## src/rtl/block_stream_gen.sv

```systemverilog
// block_stream_gen: expands begin/end/filler word commands into an ASCII
// byte stream and tracks the nesting result a BlockChecker should report.
module block_stream_gen #(
    parameter int DEPTH_W = 8
) (
    input  logic               clk,
    input  logic               reset,
    input  logic               cmd_valid,
    output logic               cmd_ready,
    input  logic [1:0]         cmd_word,
    input  logic               cmd_upper,
    output logic [7:0]         out,
    output logic               out_valid,
    input  logic               out_ready,
    output logic [DEPTH_W-1:0] depth,
    output logic               expect_ok
);

    typedef enum logic [1:0] {
        S_IDLE,
        S_WORD,
        S_SEP
    } state_e;

    localparam logic [DEPTH_W-1:0] DEPTH_MAX = '1;

    state_e             state_q, state_d;
    logic [1:0]         word_q, word_d;
    logic               upper_q, upper_d;
    logic [2:0]         idx_q, idx_d;
    logic [DEPTH_W-1:0] depth_q, depth_d;
    logic               err_q, err_d;
    logic [7:0]         letter;
    logic               last_letter;

    // Lower-case letter at the current index of the latched word.
    always_comb begin
        letter      = 8'h00;
        last_letter = 1'b1;
        unique case (word_q)
            2'b00: begin
                last_letter = (idx_q == 3'd4);
                case (idx_q)
                    3'd0:    letter = 8'h62;
                    3'd1:    letter = 8'h65;
                    3'd2:    letter = 8'h67;
                    3'd3:    letter = 8'h69;
                    default: letter = 8'h6e;
                endcase
            end
            2'b01: begin
                last_letter = (idx_q == 3'd2);
                case (idx_q)
                    3'd0:    letter = 8'h65;
                    3'd1:    letter = 8'h6e;
                    default: letter = 8'h64;
                endcase
            end
            2'b10: begin
                last_letter = (idx_q == 3'd2);
                case (idx_q)
                    3'd0:    letter = 8'h78;
                    3'd1:    letter = 8'h79;
                    default: letter = 8'h7a;
                endcase
            end
            2'b11: begin
                letter      = 8'h00;
                last_letter = 1'b1;
            end
        endcase
    end

    // Next-state, handshake outputs and nesting commit.
    always_comb begin
        state_d   = state_q;
        word_d    = word_q;
        upper_d   = upper_q;
        idx_d     = idx_q;
        depth_d   = depth_q;
        err_d     = err_q;
        cmd_ready = 1'b0;
        out_valid = 1'b0;
        out       = 8'h00;

        unique case (state_q)
            S_IDLE: begin
                cmd_ready = 1'b1;
            end
            S_WORD: begin
                out_valid = 1'b1;
                out       = upper_q ? (letter ^ 8'h20) : letter;
                if (out_ready) begin
                    if (last_letter) begin
                        state_d = S_SEP;
                        idx_d   = 3'd0;
                    end else begin
                        idx_d = idx_q + 3'd1;
                    end
                end
            end
            S_SEP: begin
                out_valid = 1'b1;
                out       = 8'h20;
                cmd_ready = out_ready;
                if (out_ready) begin
                    state_d = S_IDLE;
                    if (word_q == 2'b00) begin
                        if (depth_q != DEPTH_MAX) begin
                            depth_d = depth_q + 1'b1;
                        end else begin
                            err_d = 1'b1;
                        end
                    end else if (word_q == 2'b01) begin
                        if (depth_q != '0) begin
                            depth_d = depth_q - 1'b1;
                        end else begin
                            err_d = 1'b1;
                        end
                    end
                end
            end
            default: begin
                state_d = S_IDLE;
            end
        endcase

        if (cmd_valid && cmd_ready) begin
            word_d  = cmd_word;
            upper_d = cmd_upper;
            idx_d   = 3'd0;
            state_d = (cmd_word == 2'b11) ? S_SEP : S_WORD;
        end
    end

    // State registers with synchronous reset.
    always_ff @(posedge clk) begin
        if (reset) begin
            state_q <= S_IDLE;
            word_q  <= 2'b00;
            upper_q <= 1'b0;
            idx_q   <= 3'd0;
            depth_q <= '0;
            err_q   <= 1'b0;
        end else begin
            state_q <= state_d;
            word_q  <= word_d;
            upper_q <= upper_d;
            idx_q   <= idx_d;
            depth_q <= depth_d;
            err_q   <= err_d;
        end
    end

    assign depth     = depth_q;
    assign expect_ok = (depth_q == '0) && !err_q;

endmodule

```

## config.mk

```make
export PLATFORM = ihp-sg13g2
export DESIGN_NAME = block_stream_gen
export DESIGN_NICKNAME = d
export VERILOG_FILES = /design/src/rtl/block_stream_gen.sv
export SDC_FILE = /design/constraint.sdc
export NUM_CORES = 1
export LEC_CHECK = 0
export BUFFER_PORTS_ARGS = -buffer_cell sg13g2_buf_2
export CORE_ASPECT_RATIO = 0.7
export CORE_MARGIN = 25
export CORE_UTILIZATION = 40
export DETAILED_ROUTE_END_ITERATION = 6
export HOLD_SLACK_MARGIN = 0.06
export SYNTH_ARGS = -nofsm -noshare
export SYNTH_HDL_FRONTEND = slang
export SYNTH_SLANG_ARGS = --single-unit
```

## constraint.sdc

```tcl
create_clock -name clk -period 1.42 [get_ports clk]
set_clock_uncertainty 0.15 [all_clocks]
set_input_delay 0.426 -clock clk [delete_from_list [all_inputs] [get_ports clk]]
set_output_delay 0.426 -clock clk [all_outputs]
set_load 0.02 [all_outputs]
```

### Word-level counts from Yosys, hierarchy flattened

Cells that the tools add are included.

* register bits after elaboration: 17
* input bits: 7

* add/sub/neg operators: 3
* equal/unequal tests: 18
* mux-type cells: 24
* bitwise gates (word level): 1
* reductions and logical operators: 17

Operators with widths (number)
* 8-bit 2-to-1 mux: 4
* 8-bit one-hot mux with 4 select lines: 1
* 4-bit one-hot mux with 4 select lines: 1
* 8-bit one-hot mux with 2 select lines: 1
* 2-bit 2-to-1 mux: 5
* 5-bit AND reduction: 2
* 3-bit != test (second input constant): 3
* 8-bit by 1-bit adder with 8-bit output (second input constant): 1
* 2-bit == test (second input constant): 4
* 8-bit zero test: 1
* 8-bit != test (second input constant): 1
* 4-bit one-hot mux with 2 select lines: 1
* 8-bit nonzero test: 1
* 8-bit by 1-bit subtractor with 8-bit output (second input constant): 1
* 3-bit by 2-bit == test with 1-bit output (second input constant): 2
* 6-bit 2-to-1 mux: 1
* 2-bit != test (second input constant): 3
* 2-bit one-hot mux with 3 select lines: 1
* 2-bit OR reduction: 3
* 1-bit 2-to-1 mux: 5
* 2-bit by 1-bit == test with 1-bit output (second input constant): 2
* 2-bit zero test: 2
* 2-bit one-hot mux with 2 select lines: 1
* 4-bit AND reduction: 1
* other kinds (13): 15

### Depth between registers and ports, before layout

Gate-level depths: netlist of the first run.

* word-level depth: 7
* depth in mapped cells: 7
* mapped depth without buffers: 5

### Worst setup path before layout of the first run

Ideal clock, no wire load.

* path type: reg2out
* start point: register depth_q[0] (netlist: depth[0])
* end point: output expect_ok
* data arrival time: 860 ps
* path slack: -16 ps
* cell stages (with the launch flop): 3
* path buffers: 0
* cell sequence: dfrbpq_1 -> or4_1 -> nor4_1

* cells in the longest elaborated chain, start to end: 2

Ends and longest elaborated chain
* from (decl): line 31 `logic [DEPTH_W-1:0] depth_q, depth_d;`
* from (signal assigned): line 150 `depth_q <= depth_d;`
* 8-bit zero test: line 156 `assign expect_ok = (depth_q == '0) && !err_q;`
* 1-bit logical AND: line 156
* to (decl): line 16 `output logic expect_ok`

Every way passes these cells.

### Worst setup path after layout of the first run

* start point: register idx_q[0]
* end point: output out[0]

* cells in the longest elaborated chain, start to end: 5
* elaborated cells between the ends (all ways): 10
* those cells by class: eq/ne (3); mux (6); reduce/logical (1)

Ends and longest elaborated chain
* from (decl): line 30 `logic [2:0] idx_q, idx_d;`
* from (signal assigned): line 149 `idx_q <= idx_d;`
* 3-bit by 2-bit == test with 1-bit output (tied with other cells): line 43 `case (idx_q)`
* 4-bit one-hot mux with 4 select lines (tied with other cells): line 43
* 8-bit one-hot mux with 4 select lines *: line 40 `unique case (word_q)`
* 6-bit 2-to-1 mux *: line 92 `out = upper_q ? (letter ^ 8'h20) : letter;`
* 8-bit one-hot mux with 2 select lines *: line 86 `unique case (state_q)`
* to (decl): line 12 `output logic [7:0] out,`

Mark *: on every way between the ends. The rest lies on a longest branch, timed or not. The select of a mux whose other input is x is not followed.

==> results.json, run 1 <==
{
  "status": "complete, but fails checks",
  "violations": "setup timing",
  "fill_cells": 310,
  "final_max_slew_viol_count": 0,
  "report.final.hold_viol_count": 0,
  "fanout_violations": 0,
  "p_switching_w": 0.000277,
  "clkSlewWorstSetupHoldPaths_ns": 0.04,
  "power.share.sequential": 0.562,
  "syn-instance-count": 160,
  "setup_ws_ns": -0.136,
  "rsz0062_at_grt": "true",
  "hold_buffers": 0,
  "metal4_length_um": 240,
  "antenna_found_initial": 0,
  "wire_per_inst_um": 22.0,
  "r2r_slack_ns": 0.03,
  "yosysTopAreaCell": "dfrbpq_1",
  "worstMarginPinSlew_ns": 0.177,
  "synth_cell_types": 31,
  "dr_wl_metal3_um": 2220,
  "setup_viol": 7,
  "die_w_um": 139,
  "layout_common_cells": "buf_1 (38), buf_2 (29), a21oi_1 (22), tiehi (17)",
  "overflow": 0,
  "n_antenna_cell": 0,
  "crit_type": "flip-flop to output port",
  "fp.dieH_um": 112,
  "ys_ff_latch": 17,
  "switching_share": 0.228,
  "core-area_mm2": 0.00531,
  "wl_um": 5470,
  "cp_num_buf_inv": 3,
  "grt_pass1_vias": 1318,
  "netlist_top_cells_area": "dfrbpq_1 (38%), a21oi_1 (9.1%), o21ai_1 (4.5%)",
  "r2r_end": "depth[4]$_SDFFE_PP0P_",
  "cp_top_family": "buffers and inverters",
  "fin_total_pwr_w": 0.00122,
  "critPathRequiredTime_ns": 0.84,
  "seq_area_frac_synth": 0.379,
  "crit_path_frequent_cell": "a21oi_1",
  "portBuffers": 24,
  "drtAntennaViolNets": 0,
  "period_share": 1.10,
  "synth_top_area_share": 0.379,
  "placed_area_mm2": 0.00264,
  "final_cell_area_mm2": 0.00307,
  "grt_pass1_wl_um": 8250,
  "ioPinCount": 26,
  "synth_area_mm2": 0.00220,
  "wl_metal2_um": 2970,
  "hpwl_um": 4000,
  "clock_latency_ns": 0.19,
  "drtPass1Iterations": 4,
  "via_count": 1407,
  "row_count": 16,
  "place_congestion": 0.473,
  "fin_nets": 254,
  "fin_crit_ns": 1.56,
  "max_slew_margin": 0.930,
  "numCtsBuffers": 5,
  "p_comb_frac": 0.228,
  "tns_ns": -0.454,
  "fmax_mhz": 643,
  "p_per_area_mw_per_mm2": 396,
  "grtUsageTotal": 0.0467,
  "avgSynthCellArea_um2": 13.7,
  "synth_flop_cell": "dfrbpq_1",
  "hold_path.startpoint": "err_q$_SDFFE_PP0P_",
  "htree_num_levels": 2,
  "worstPathArrival_ns": 0.98,
  "via_per_inst": 5.67,
  "r2r_start": "word_q[0]$_SDFFE_PP0P_",
  "max-cap-violations": 0,
  "hold-worst-slack_ns": 0.146,
  "cts_root_buf": "buf_4",
  "clock_sink_count": 17,
  "cts_tree": "done",
  "worstHoldPathType": "flip-flop to flip-flop",
  "rr_worst_depth": 8,
  "drc_errors": 0,
  "slowest_stage": "dfrbpq_2",
  "critPathMaxStageDelay_ns": 0.20,
  "p_leak_nw": 154,
  "taps": 0,
  "crit_chain": "buf_1 > inv_1 > nand3_1 > a21oi_1 > a21oi_1 > nor3_2 > buf_2",
  "hold_path_end": "err_q$_SDFFE_PP0P_",
  "grt_max_degree": 9,
  "vdd_drop_max_mv": 4.77,
  "area_growth_syn_to_layout_pct": 39.8,
  "drt_iter0_drc": 106,
  "drive_above_1_share": 0.254,
  "start_util": 0.414,
  "worstSetupEndpointType": "output port",
  "crit_fanout": 4,
  "startpoint_type": "flip-flop",
  "layout_commonest_cell": "buf_1",
  "clockBufferDepth": 2,
  "whs_path_depth": 2,
  "die-area_mm2": 0.0155,
  "multi_input_area_mm2": 0.00129,
  "register_area_um2": 849,
  "yosysWarnings": 1,
  "internal-power_w": 0.000941,
  "clockPowerShare": 0.210
}
## worst min-delay path, stage by stage, from the launching register on
cell,delay (ns)
dfrbpq_1,0.18
a21oi_1,0.04
nor2_1,0.03
## metrics by stage
step           utilization  instances  setup slack, ns
6_report             0.579        248           -0.136
5_1_grt              0.579        248           -0.218
4_1_cts              0.552        240          -0.0757
3_5_place_dp         0.497        213          -0.0387
3_3_place_gp         0.497        213         -0.00108
2_1_floorplan            -        176          0.00922
## power groups by stage
stage	combinational (W)	sequential, W	clock (W)
6_report	0.000278	0.000685	0.000256
5_1_grt	0.000305	0.000685	0.000285
4_1_cts	0.000243	0.000683	0.000263
3_5_place_dp	0.000211	0.000690	0
3_3_place_gp	0.000204	0.000689	0
2_1_floorplan	0.000140	0.000685	0
## cell usage after synthesis, drive strengths merged, types with 4 or more instances
library cell,instances
a21oi,22
buf,10
dfrbpq,17
inv,5
mux2,4
nand2,11
nand2b,10
nand3,8
nor2,13
nor2b,10
nor3,7
nor4,5
o21ai,11
or3,4
## worst max path at each step
stage | start | slack [ns] | end | depth (start not counted)
after floorplan | idx_q[0]$_SDFFE_PP0P_ | 0.009 | out[1] | 6
after global routing | idx_q[0]$_SDFFE_PP0P_ | -0.22 | out[0] | 7
final | idx_q[0]$_SDFFE_PP0P_ | -0.14 | out[0] | 7
after detailed placement | out_ready | -0.04 | depth[1]$_SDFFE_PP0P_ | 7
after global placement | out_ready | -0.001 | depth[1]$_SDFFE_PP0P_ | 7
after CTS | depth[0]$_SDFFE_PP0P_ | -0.08 | expect_ok | 3
## logic make-up after synthesis
logic type,synth area share
simple gates,0.358
compound gates,0.153
flops,0.379
buf+inv,0.0503
mux,0.0330
xor+xnor,0.0198
other cells,0.00660
## per-layer routing
metal / vias up / global-route usage / share of wire
Metal2: 612 / 0.123 / 0.54
Metal5: - / 0 / 0.0055
Metal3: 63 / 0.0704 / 0.41
Metal1: 727 / - / -
Metal4: 5 / 0 / 0.044
## state kept, by name (all words and copies together), names as in the netlist
name     count
state_q      2
depth        8
upper_q      1
err_q        1
idx_q        3
word_q       2
## final cells by class
cell class	instances	share of cell area
multi-input combinational	126	0.420
sequential	17	0.276
timing repair buffer	74	0.223
tie	18	0.0425
clock buffer	5	0.0236
inverter	5	0.00945
clock inverter	3	0.00531
## timing repair
item	in CTS	in global routing
cloned	0	0
setup buffers	19	11
gates resized for setup	19	14
pin swaps	9	7
setup endpoints to repair	8	17
No activity file was read; power rests on OpenSTA's default activity.
==> inputs of run 2 (changes only) <==
--- a/config.mk
+++ b/config.mk
@@ -6,11 +6,14 @@
 export NUM_CORES = 1
 export LEC_CHECK = 0
 export BUFFER_PORTS_ARGS = -buffer_cell sg13g2_buf_2
+export CELL_PAD_IN_SITES_DETAIL_PLACEMENT = 1
+export CELL_PAD_IN_SITES_GLOBAL_PLACEMENT = 2
 export CORE_ASPECT_RATIO = 0.7
 export CORE_MARGIN = 25
-export CORE_UTILIZATION = 40
+export CORE_UTILIZATION = 31
 export DETAILED_ROUTE_END_ITERATION = 6
 export HOLD_SLACK_MARGIN = 0.06
+export PLACE_DENSITY_LB_ADDON = 0.1
 export SYNTH_ARGS = -nofsm -noshare
 export SYNTH_HDL_FRONTEND = slang
 export SYNTH_SLANG_ARGS = --single-unit
==> constraint.sdc (replaced) <==
create_clock -name clk -period 1.3 [get_ports clk]
set_clock_uncertainty 0.15 [all_clocks]
set_input_delay 0.39 -clock clk [delete_from_list [all_inputs] [get_ports clk]]
set_output_delay 0.39 -clock clk [all_outputs]
set_load 0.02 [all_outputs]
==> run 2 against run 1 <==
Against the previous run: the flow still finishes with violations (setup timing); highest routed layer is now Metal4; register-to-register slack lost 0.22 ns; hold slack improved by 0.036 ns; worst setup slack worse by 0.067 ns; sequential cell count unchanged; die area is 17% higher; wire length increased by 25%; sequential power grew 9.1%; non-clock buffer count up 35; core utilization fell by 4.4 points; cell area rose by 18%; combinational power increased by 48%.
==> results.json, run 2 (synthesis gave the netlist of run 1 again) <==
{
  "clockPowerShare": 0.199,
  "hold_path_end": "upper_q$_SDFFE_PP0P_",
  "worstHoldPathType": "flip-flop to flip-flop",
  "fin_nets": 289,
  "r2r_end": "depth[1]$_SDFFE_PP0P_",
  "antenna_found_initial": 0,
  "switching_share": 0.238,
  "via_per_inst": 5.31,
  "place_congestion": 0.461,
  "taps": 0,
  "crit_fanout": 4,
  "period_share": 1.16,
  "crit_type": "flip-flop to output port",
  "place_ws_ns": -0.151,
  "die-area_mm2": 0.0181,
  "worstMarginPinSlew_ns": 0.175,
  "cts_root_buf": "buf_4",
  "p_switching_w": 0.000345,
  "n_antenna_cell": 0,
  "htree_num_levels": 2,
  "core-area_mm2": 0.00679,
  "dr_wl_metal3_um": 2880,
  "report.final.hold_viol_count": 0,
  "rsz0062_at_grt": "true",
  "clock_latency_ns": 0.19,
  "fin_total_pwr_w": 0.00145,
  "whs_path_depth": 2,
  "setup_viol": 21,
  "portBuffers": 24,
  "vdd_drop_max_mv": 6.87,
  "clockBufferDepth": 2,
  "clock_sink_count": 17,
  "fp.dieH_um": 120,
  "via_count": 1504,
  "largest_reg_flops": 8,
  "setup_ws_ns": -0.202,
  "worstSetupEndpointType": "output port",
  "max_slew_margin": 0.930,
  "die_w_um": 151,
  "p_per_area_mw_per_mm2": 398,
  "metal4_length_um": 122,
  "place_inst": 237,
  "fin_crit_ns": 1.50,
  "final_max_slew_viol_count": 0,
  "ioPinCount": 26,
  "critPathRequiredTime_ns": 0.76,
  "drt_iter0_drc": 61,
  "p_comb_frac": 0.285,
  "grt_pass1_wl_um": 10000,
  "rr_worst_depth": 11,
  "fin_util": 0.535,
  "clkSlewWorstSetupHoldPaths_ns": 0.04,
  "violations": "setup timing",
  "hold_path.startpoint": "upper_q$_SDFFE_PP0P_",
  "max-cap-violations": 0,
  "r2r_slack_ns": -0.19,
  "wl_metal2_um": 3850,
  "fmax_mhz": 666,
  "overflow": 0,
  "wl_um": 6840,
  "row_count": 18,
  "drtPass1Iterations": 4,
  "power.share.sequential": 0.516,
  "numCtsBuffers": 5,
  "drive_above_1_share": 0.350,
  "layout_commonest_cell": "buf_1",
  "fanout_violations": 0,
  "p_leak_nw": 192,
  "layout_common_cells": "buf_1 (57), buf_2 (36), a21oi_1 (17), tiehi (17), buf_8 (12)",
  "grtUsageTotal": 0.0501,
  "grt_max_degree": 9,
  "drc_errors": 0,
  "cts_tree": "done",
  "hold-worst-slack_ns": 0.182,
  "stdcell_count": 283,
  "status": "complete, but fails checks",
  "grt_pass1_vias": 1563,
  "r2r_start": "word_q[1]$_SDFFE_PP0P_",
  "wire_per_inst_um": 24.2,
  "hpwl_um": 4680,
  "startpoint_type": "flip-flop",
  "area_growth_syn_to_layout_pct": 65.2,
  "worstPathArrival_ns": 0.96,
  "internal-power_w": 0.00110,
  "drtAntennaViolNets": 0,
  "start_util": 0.324
}
## run 2: cell count changes in the layout (fill, tap and decap cells not counted), sizes merged
cell / before / now
buf: 79 / 114
## run 2: per-layer routing
| layer | track usage | up-vias | share of wire |
|---|---|---|---|
| Metal1 | - | 800 | - |
| Metal2 | 0.129 | 683 | 0.56 |
| Metal3 | 0.0774 | 21 | 0.42 |
| Metal4 | 0 | 0 | 0.018 |
| Metal5 | 0 | - | 0 |
## run 2: worst max-delay path: stages (launching register included)
cell and delay [ns]:
dfrbpq_2 0.22, buf_1 0.10, buf_8 0.07, nand2_2 0.05
xnor2_1 0.11, o21ai_1 0.10, buf_2 0.12
## run 2: power by group through the flow
stage          combinational [W]  sequential, W  clock, W
2_1_floorplan           0.000157       0.000750         0
3_3_place_gp            0.000258       0.000751         0
3_5_place_dp            0.000264       0.000752         0
4_1_cts                 0.000367       0.000745  0.000292
5_1_grt                 0.000448       0.000748  0.000318
6_report                0.000412       0.000747  0.000288
## run 2: worst max path at each step
stage | slack [ns] | to | start | cells after the start
after floorplan | -0.01 | depth[1]$_SDFFE_PP0P_ | out_ready | 5
after global placement | -0.12 | idx_q[2]$_SDFFE_PP0P_ | out_ready | 8
after detailed placement | -0.15 | depth[3]$_SDFFE_PP0P_ | out_ready | 7
after CTS | -0.18 | out[1] | idx_q[0]$_SDFFE_PP0P_ | 6
after global routing | -0.27 | out[5] | word_q[1]$_SDFFE_PP0P_ | 6
final | -0.20 | out[5] | word_q[1]$_SDFFE_PP0P_ | 6
## run 2: cell type report
class,instances,area [um2]
Clock buffer,5,72.6
Clock inverter,3,16.3
Fill cell,492,3160
Inverter,5,34.5
Multi-Input combinational cell,126,1380
Sequential cell,17,853
Tie cell,18,131
Timing Repair Buffer,109,1140
## run 2: what timing repair did
action                     4_1_cts  5_1_grt
pin swaps                       19       15
setup buffers                   23       17
hold buffers                     0        0
cloned                           0        0
resized for setup               50       15
setup endpoints to repair       17       26
## run 2: metrics by stage
stage               area, um2  TNS, ns
floorplan                2350  -0.0143
global placement         2860   -0.994
detailed placement       2860    -1.28
CTS                      3410    -1.25
global route             3630    -4.51
finish                   3630    -2.72
==> inputs of run 3 (changes only) <==
--- a/config.mk
+++ b/config.mk
@@ -5,12 +5,13 @@
 export SDC_FILE = /design/constraint.sdc
 export NUM_CORES = 1
 export LEC_CHECK = 0
+export ABC_AREA = 1
 export BUFFER_PORTS_ARGS = -buffer_cell sg13g2_buf_2
 export CELL_PAD_IN_SITES_DETAIL_PLACEMENT = 1
 export CELL_PAD_IN_SITES_GLOBAL_PLACEMENT = 2
 export CORE_ASPECT_RATIO = 0.7
 export CORE_MARGIN = 25
-export CORE_UTILIZATION = 31
+export CORE_UTILIZATION = 30
 export DETAILED_ROUTE_END_ITERATION = 6
 export HOLD_SLACK_MARGIN = 0.06
 export PLACE_DENSITY_LB_ADDON = 0.1
==> run 3 against run 2 <==
Against the previous run: the run still ends with setup timing unresolved; synthesized cell count up 13%; critical endpoint unchanged; sequential cell count unchanged; clock power is 6% higher; global-route usage rose by 0.41 points; critical path type unchanged; cell count is 12% higher; total power is 29% higher; die area increased by 4.5%; non-clock buffer count is 6 higher; clock-buffer cell count unchanged; fmax decreased by 2.3%.
==> results.json, run 3 <==
{
  "status": "complete, but fails checks",
  "violations": "setup timing",
  "htree_num_levels": 2,
  "netlist_top_cells_area": "dfrbpq_1 (37%), a21oi_1 (8.4%), inv_1 (7.2%)",
  "setup_viol": 23,
  "critPathRequiredTime_ns": 0.76,
  "p_per_area_mw_per_mm2": 491,
  "drtAntennaViolNets": 0,
  "fill_cells": 548,
  "fin_crit_ns": 1.54,
  "numCtsBuffers": 5,
  "clock_sink_count": 17,
  "max-cap-violations": 0,
  "report.final.hold_viol_count": 0,
  "hpwl_um": 5100,
  "multi_input_area_mm2": 0.00137,
  "seq_area_frac_synth": 0.365,
  "clkSlewWorstSetupHoldPaths_ns": 0.05,
  "grtUsageTotal": 0.0542,
  "synth_top_cells_by_count": "inv_1 (30), nand2_1 (22), a21oi_1 (21), dfrbpq_1 (17), o21ai_1 (16)",
  "drt_iter0_drc": 92,
  "layout_commonest_cell": "buf_1",
  "setup_ws_ns": -0.237,
  "wl_um": 7790,
  "antenna_found_initial": 0,
  "worstSetupEndpointType": "output port",
  "crit_fanout": 3,
  "row_count": 18,
  "cts_root_buf": "buf_4",
  "clockBufferDepth": 2,
  "ys_ff_latch": 17,
  "n_antenna_cell": 0,
  "die_w_um": 154,
  "hold_buffers": 0,
  "drtPass1Iterations": 4,
  "startpoint_type": "flip-flop",
  "largest_reg_flops": 8,
  "max_slew_margin": 0.917,
  "worstMarginPinSlew_ns": 0.208,
  "drive_above_1_share": 0.418,
  "placed_area_mm2": 0.00292,
  "final_max_slew_viol_count": 0,
  "stdcell_count": 316,
  "fp.dieH_um": 123,
  "area_growth_syn_to_layout_pct": 66.1,
  "die-area_mm2": 0.0190,
  "avgSynthCellArea_um2": 12.6,
  "rsz0062_at_grt": "true",
  "fmax_mhz": 650,
  "crit_type": "flip-flop to output port",
  "place_congestion": 0.517,
  "register_area_um2": 853,
  "clock_latency_ns": 0.19,
  "synth_cell_types": 30,
  "period_share": 1.18,
  "synth_area_mm2": 0.00228,
  "worstHoldPathType": "flip-flop to flip-flop",
  "taps": 0,
  "place_inst": 266,
  "p_leak_nw": 191,
  "worstPathArrival_ns": 1.00,
  "core-area_mm2": 0.00705,
  "synth_most_common_cell": "inv_1",
  "cts_tree": "done",
  "fanout_violations": 0,
  "synth_flop_cell": "dfrbpq_1",
  "overflow": 0,
  "via_per_inst": 5.28,
  "yosysWarnings": 1,
  "fin_nets": 322,
  "grt_pass1_wl_um": 11500,
  "start_util": 0.323,
  "via_count": 1670,
  "portBuffers": 24,
  "syn-instance-count": 181,
  "ioPinCount": 26,
  "drc_errors": 0,
  "wire_per_inst_um": 24.6,
  "layout_common_cells": "buf_1 (67), buf_2 (34), inv_2 (17), tiehi (17)",
  "grt_max_degree": 9,
  "yosysTopAreaCell": "dfrbpq_1",
  "synth_top_area_share": 0.365,
  "grt_pass1_vias": 1808,
  "final_cell_area_mm2": 0.00379,
  "vdd_drop_max_mv": 5.62
}
## run 3: cells by family (layout without fill, tap and decap cells)
family | after synthesis | in the layout | synth area share
xor gates and xnor gates | 11 | 11 | 0.0700
AOI/OAI and AO/OA | 41 | 41 | 0.171
other | 2 | 18 | 0.00636
and+or+nand+nor | 74 | 74 | 0.286
buffers and inverters | 36 | 155 | 0.102
DFF | 17 | 17 | 0.365
## run 3: final cells by class
class / count / area share
Clock inverter: 3 / 0.00431
Tie cell: 18 / 0.0345
Sequential cell: 17 / 0.225
Timing Repair Buffer: 115 / 0.295
Inverter: 32 / 0.0618
Clock buffer: 5 / 0.0192
Multi-Input combinational cell: 126 / 0.361
## run 3: critical path, cell delays in order, from the launching register on
cell	delay [ns]
dfrbpq_2	0.20
buf_8	0.08
buf_2	0.08
buf_8	0.07
nand2_2	0.06
xnor2_1	0.10
o21ai_1	0.10
buf_2	0.12
## run 3: metrics by stage
stage                     TNS, ns  power, W  hold WS (ns)   util  worst slack (ns)
after detailed placement    -1.80   0.00129         0.144  0.414            -0.224
after global routing        -5.16   0.00197         0.170  0.537            -0.328
final                       -3.45   0.00186         0.151  0.537            -0.237
after floorplan                 0   0.00109         0.119      -            0.0186
after CTS                   -1.99   0.00177         0.156  0.507            -0.192
after global placement      -1.53   0.00127         0.137  0.414            -0.193
## run 3: layer usage
layer   GRT usage  wire, um  vias up
Metal3     0.0922      3600       21
Metal1          -         -      854
Metal4   0.000703       123        0
Metal5          0         0        -
Metal2      0.127      4070      795
## run 3: report_power, final
| part | switching, W | internal (W) | total (W) |
|---|---|---|---|
| Clock | 0.000155 | 0.000149 | 0.000304 |
| Sequential | 0.0000204 | 0.000769 | 0.000790 |
| Combinational | 0.000398 | 0.000370 | 0.000768 |
## run 3: timing repair
item | in CTS | in global routing
resized for setup | 64 | 36
setup buffers | 35 | 11
pin swaps | 17 | 18
cloned | 0 | 0
setup endpoints to repair | 19 | 24
## run 3: worst paths after layout
| check | start | slack [ns] | cells after the start | endpoint |
|---|---|---|---|---|
| hold / removal | upper_q$_SDFFE_PP0P_ | 0.15 | 2 | upper_q$_SDFFE_PP0P_ |
| setup / recovery | word_q[0]$_SDFFE_PP0P_ | -0.24 | 7 | out[5] |
| setup reg to reg | word_q[0]$_SDFFE_PP0P_ | -0.23 | 13 | depth[6]$_SDFFE_PP0P_ |
| hold reg to reg | upper_q$_SDFFE_PP0P_ | 0.15 | 2 | upper_q$_SDFFE_PP0P_ |
